## config.mk

```make
export PLATFORM = asap7
export DESIGN_NAME = sad_block_accum
export DESIGN_NICKNAME = d
export VERILOG_FILES = /design/src/rtl/sad_block_accum.sv
export SDC_FILE = /design/constraint.sdc
export NUM_CORES = 2
export LEC_CHECK = 0
export BUFFER_PORTS_ARGS = -buffer_cell BUFx2_ASAP7_75t_R
export CORE_UTILIZATION = 44
export CORNER = WC
export CTS_BUF_LIST = BUFx4_ASAP7_75t_R BUFx8_ASAP7_75t_R
export CTS_CLUSTER_SIZE = 12
export DETAILED_ROUTE_END_ITERATION = 7
export HOLD_SLACK_MARGIN = 2.0
export PLACE_DENSITY_LB_ADDON = 0.25
export SKIP_CTS_REPAIR_TIMING = 1
export SYNTH_ARGS = -nofsm -noshare
export SYNTH_HDL_FRONTEND = slang
export SYNTH_SLANG_ARGS = --single-unit
```

## constraint.sdc

```tcl
# times in ps, capacitances in fF
create_clock -name clk -period 4530 [get_ports clk]
set_input_delay 679.5 -clock clk [delete_from_list [all_inputs] [get_ports clk]]
set_output_delay 679.5 -clock clk [all_outputs]
set_load 2 [all_outputs]
```

## src/rtl/sad_block_accum.sv

```systemverilog
// Three-stage horizontal sub-pel SAD engine: per-row candidate costs, block
// accumulation over ROWS rows, then a held result with best-candidate select.
module sad_block_accum #(
   parameter int NPIX  = 8,
   parameter int PIX_W = 8,
   parameter int ROWS  = 8,
   parameter int ACC_W = PIX_W + $clog2((NPIX-2)*ROWS+1)
) (
   input  logic                  clk,
   input  logic                  rst_n,
   input  logic                  in_valid,
   output logic                  in_ready,
   input  logic                  in_clear,
   input  logic [NPIX*PIX_W-1:0] filt_pix,
   input  logic [NPIX*PIX_W-1:0] ref_pix,
   output logic                  out_valid,
   input  logic                  out_ready,
   output logic [5*ACC_W-1:0]    sad,
   output logic [2:0]            best_idx,
   output logic [ACC_W-1:0]      best_sad
);

   localparam int CNT_W = (ROWS > 1) ? $clog2(ROWS) : 1;
   localparam int EXT_W = PIX_W + 2;

   typedef enum logic [2:0] {
      C_RQ = 3'd0,
      C_RH = 3'd1,
      C_F  = 3'd2,
      C_LH = 3'd3,
      C_LQ = 3'd4
   } cand_e;

   logic             w_stall;
   logic             w_accept;

   logic [EXT_W-1:0] w_fl, w_fc, w_fr, w_tmp;
   logic [PIX_W-1:0] w_rp, w_diff;
   logic [PIX_W-1:0] w_cand    [5];
   logic [ACC_W-1:0] w_row_sum [5];

   logic             r_s1_valid;
   logic [ACC_W-1:0] r_s1_sum  [5];

   logic             r_s2_done;
   logic [CNT_W-1:0] r_cnt;
   logic [ACC_W-1:0] r_acc     [5];

   logic             r_out_valid;
   logic [5*ACC_W-1:0] r_sad;
   logic [2:0]       r_best_idx;
   logic [ACC_W-1:0] r_best_sad;

   logic [2:0]       w_best_idx;
   logic [ACC_W-1:0] w_best_sad;

   assign w_stall   = r_out_valid && !out_ready;
   assign in_ready  = !w_stall && !in_clear;
   assign w_accept  = in_valid && in_ready;

   assign out_valid = r_out_valid;
   assign sad       = r_sad;
   assign best_idx  = r_best_idx;
   assign best_sad  = r_best_sad;

   // Candidates are formed at PIX_W+2 bits so the floor is taken on the exact sum.
   always_comb begin
      w_fl   = '0;
      w_fc   = '0;
      w_fr   = '0;
      w_tmp  = '0;
      w_rp   = '0;
      w_diff = '0;
      for (int unsigned k = 0; k < 5; k++) begin
         w_cand[k]    = '0;
         w_row_sum[k] = '0;
      end
      for (int unsigned i = 1; i < NPIX-1; i++) begin
         w_fl = EXT_W'(filt_pix[(i-1)*PIX_W +: PIX_W]);
         w_fc = EXT_W'(filt_pix[i*PIX_W +: PIX_W]);
         w_fr = EXT_W'(filt_pix[(i+1)*PIX_W +: PIX_W]);
         w_rp = ref_pix[i*PIX_W +: PIX_W];

         w_cand[C_F] = w_fc[PIX_W-1:0];
         w_tmp = (w_fl + w_fc) >> 1;
         w_cand[C_LH] = w_tmp[PIX_W-1:0];
         w_tmp = (w_fc + w_fr) >> 1;
         w_cand[C_RH] = w_tmp[PIX_W-1:0];
         w_tmp = (w_fl + w_fc + (w_fc << 1)) >> 2;
         w_cand[C_LQ] = w_tmp[PIX_W-1:0];
         w_tmp = (w_fr + w_fc + (w_fc << 1)) >> 2;
         w_cand[C_RQ] = w_tmp[PIX_W-1:0];

         for (int unsigned k = 0; k < 5; k++) begin
            w_diff = (w_cand[k] >= w_rp) ? (w_cand[k] - w_rp) : (w_rp - w_cand[k]);
            w_row_sum[k] = w_row_sum[k] + ACC_W'(w_diff);
         end
      end
   end

   // S1: registered row sums
   always_ff @(posedge clk) begin
      if (!rst_n) begin
         r_s1_valid <= 1'b0;
         for (int unsigned k = 0; k < 5; k++) r_s1_sum[k] <= '0;
      end else if (in_clear) begin
         r_s1_valid <= 1'b0;
      end else if (!w_stall) begin
         r_s1_valid <= w_accept;
         if (w_accept) begin
            for (int unsigned k = 0; k < 5; k++) r_s1_sum[k] <= w_row_sum[k];
         end
      end
   end

   // S2: block accumulation; r_s2_done flags that r_acc holds a finished block
   always_ff @(posedge clk) begin
      if (!rst_n || in_clear) begin
         r_s2_done <= 1'b0;
         r_cnt     <= '0;
         for (int unsigned k = 0; k < 5; k++) r_acc[k] <= '0;
      end else if (!w_stall) begin
         r_s2_done <= r_s1_valid && (r_cnt == CNT_W'(ROWS-1));
         if (r_s1_valid) begin
            for (int unsigned k = 0; k < 5; k++) begin
               r_acc[k] <= (r_cnt == '0) ? r_s1_sum[k] : (r_acc[k] + r_s1_sum[k]);
            end
            r_cnt <= (r_cnt == CNT_W'(ROWS-1)) ? '0 : (r_cnt + 1'b1);
         end
      end
   end

   // Strict less-than in priority order makes the earlier candidate win ties.
   always_comb begin
      w_best_idx = C_F;
      w_best_sad = r_acc[C_F];
      if (r_acc[C_RH] < w_best_sad) begin
         w_best_idx = C_RH;
         w_best_sad = r_acc[C_RH];
      end
      if (r_acc[C_LH] < w_best_sad) begin
         w_best_idx = C_LH;
         w_best_sad = r_acc[C_LH];
      end
      if (r_acc[C_RQ] < w_best_sad) begin
         w_best_idx = C_RQ;
         w_best_sad = r_acc[C_RQ];
      end
      if (r_acc[C_LQ] < w_best_sad) begin
         w_best_idx = C_LQ;
         w_best_sad = r_acc[C_LQ];
      end
   end

   // S3: outside a stall the slot is empty or being taken, so it reloads freely
   always_ff @(posedge clk) begin
      if (!rst_n) begin
         r_out_valid <= 1'b0;
         r_sad       <= '0;
         r_best_idx  <= '0;
         r_best_sad  <= '0;
      end else if (!w_stall) begin
         r_out_valid <= r_s2_done;
         if (r_s2_done) begin
            for (int unsigned k = 0; k < 5; k++) r_sad[k*ACC_W +: ACC_W] <= r_acc[k];
            r_best_idx <= w_best_idx;
            r_best_sad <= w_best_sad;
         end
      end
   end

endmodule

```

==> flow_summary_export.csv <==
group,metric,value,unit
status,status,"finished clean",
floorplan,die_area,1446,sq um
detailed_routing,drt-pass1-iter-count,4,
placed_design,hpwl,11.95,mm
timing,finalMaxSlewViolations,0,
hold_path,worst_hold_path_type,"reg -> reg",
critical_path,worstPathBufferInverterCount,2,
critical_path,cp_max_fo,18,
clocking,clock-root-buffer,"BUFx8",
detailed_routing,drt_iter0_drc,1100,
critical_path,crit_family,"adder cells",
timing,fin_skew,8.829,ps
placed_design,placed_area,563.2,sq um
floorplan,initial_core_util,44.22,%
critical_path,crit_top_cell,"MAJx2",
timing,worst_pin_slew,287.1,ps
detailed_routing,drc,0,
clocking,cts.sinks,218,
clocking,clock_latency,122,ps
detailed_routing,vias,42380,
synthesis,synth_seq_area_share,11.13,%
timing,fin_crit_sh,60.14,%
final_layout,drive_gt1_share,45.60,%
run,drv_cap,0,
synthesis,synthFlopType,"DFFHQNx1",
detailed_routing,wl_m2,5.755,mm
floorplan,die_w,38.03,microns
synthesis,yosysTopAreaCell,"XNOR2x2",
clocking,cts-htree-levels,1,
timing,maxSlewHeadroom,10.27,%
final_layout,multi_input_area,442.9,sq um
timing,finalSetupViolCount,0,
detailed_routing,ant_nets,0,
timing,fin_setup_tns,0,ps
detailed_routing,via_per_inst,8.383,
clocking,cts_tree,"done",
global_route,grt_pass1_vias,36160,
global_route,grt_pass1_wl,21.36,mm
synthesis,synth_area_per_cell,0.1166,sq um
detailed_routing,wl_m4,1.532,mm
final_layout,nFillCells,6879,
clocking,clk_path_buf_depth,3,
placed_design,io_buffer_count,205,
clocking,clkTransAtPathRegs,23,ps
detailed_routing,wl_per_cell,2.895,microns
synthesis,synth.distinct_cells,49,
synthesis,synth_most_common_cell,"INVx1",
critical_path,worstPathRequired,4620,ps
floorplan,core-area,1291,sq um
timing,period_minus_slack,2724,ps
synthesis,netlist_instances,4898,
detailed_routing,wl_m3,7.096,mm
timing,hold_viol_final,0,
synthesis,synth_area,571.0,sq um
synthesis,synth_top_area_share,15.11,%
clocking,numCtsBuffers,27,
global_route,track_usage,11.73,%
critical_path,crit_slowest_cell,"FAx1",
global_route,grt_max_degree,72,
floorplan,num_rows,133,
synthesis,synth_nets,5271,
detailed_routing,routed_wl,14.63,mm
critical_path,worst_setup_path_end_kind,"flop",
synthesis,ys_seq_elements,218,
critical_path,cp-start-kind,"primary input",
synthesis,synth_area_leaders,"XNOR2x2 15%, MAJx2 15%, DFFHQNx1 11%, FAx1 8.6%, BUFx2 5.5%",
final_layout,fin_area,570.2,sq um
timing,rsz0062_at_grt,"false",
final_layout,register_area,63.58,sq um
final_layout,fin_nets,5075,
final_layout,n_antenna_cell,0,
synthesis,synthArstFlopShare,0,%
timing,fmax,367.1,MHz
final_layout,syn2layout_area_growth,-0.1404,%
global_route,grt_overflow_total,0,
critical_path,cp.arrival,2814,ps
placed_design,gp_congestion,0.6424,
floorplan,pin_count,222,
floorplan,dieHeight,38.03,microns
synthesis,ys_top_cells_by_count,"669 x INVx1, 634 x MAJx2, 538 x XNOR2x2",
timing,hold_slack,86.13,ps
critical_path,worstSetupPathType,"in -> reg",
synthesis,yosys_warnings,1,
critical_path,slowest_delay,173,ps
## state kept, by name, indices dropped and copies added (netlist names)
name / flops
r_acc: 70
sad: 70
r_s1_sum: 55
best_sad: 14
best_idx: 3
r_cnt: 3
out_valid: 1
r_s1_valid: 1
r_s2_done: 1
## cells by family (layout without fill, tap and decap cells)
kind of cell	after synthesis	count (layout)	synth area share (%)
fa+ha+maj	874	874	23.15
flops	218	218	11.13
buf+inv	1133	957	11.30
simple gates	958	958	14.98
xor+xnor	638	638	17.94
compound gates	1077	1077	21.49
## cell type report
cell class                 count  share of cell area [%]
tap                          333                   1.703
timing repair buffer         237                   3.076
sequential                   218                   11.15
multi-input combinational   3547                   77.68
clock inverter                 8                 0.09972
inverter                     671                   5.152
clock buffer                  41                   1.143
## final timing paths
| path | end | startpoint | slack (ps) | cells past startpoint |
|---|---|---|---|---|
| setup / recovery | r_s1_sum[0][62] | filt_pix[41] | 1806 | 30 |
| hold / removal | r_s1_sum[0][2] | r_s1_sum[0][2] | 86 | 1 |
| setup reg to reg | best_sad[10] | r_acc[0][40] | 2830 | 22 |
| hold reg to reg | r_s1_sum[0][2] | r_s1_sum[0][2] | 86 | 1 |
## metal layers
| layer | vias to the layer above | share of wire [%] | global-route usage (%) |
|---|---|---|---|
| M7 | - | 0 | 0 |
| M6 | 0 | 0 | 0 |
| M4 | 176 | 10 | 2.414 |
| M2 | 24230 | 39 | 29.42 |
| M3 | 2539 | 48 | 23.71 |
| M5 | 0 | 1.7 | 1.341 |
| M1 | 15430 | - | - |
## placed cells by master, fill, tap and decap left out, types with 45 or more instances in the layout
cell and instances:
AND2x2 192, XNOR2x2 538, AO32x1 91, XOR2x2 91, AO21x1 331, OA211x2 162
OR3x1 174, BUFx2 229, DFFHQNx1 217, OA21x2 129, FAx1 240, OAI21x1 86
OAI22x1 69, AOI21x1 50, OR2x2 66, NOR2x1 170, INVx1 669, MAJx2 634
AO22x1 45, NAND2x1 212, AND3x1 80
## stage by stage
stage	std cells	utilization (%)	worst slack (ps)
after floorplan	4898	-	1976
after global placement	5006	43.61	1714
after detailed placement	5006	43.61	1693
after CTS	5055	44.15	1816
after global routing	5055	44.15	1750
final	5055	44.15	1806
Power is not shown: default switching activity piles up to over one toggle a cycle in this logic, so the estimate is an artifact.
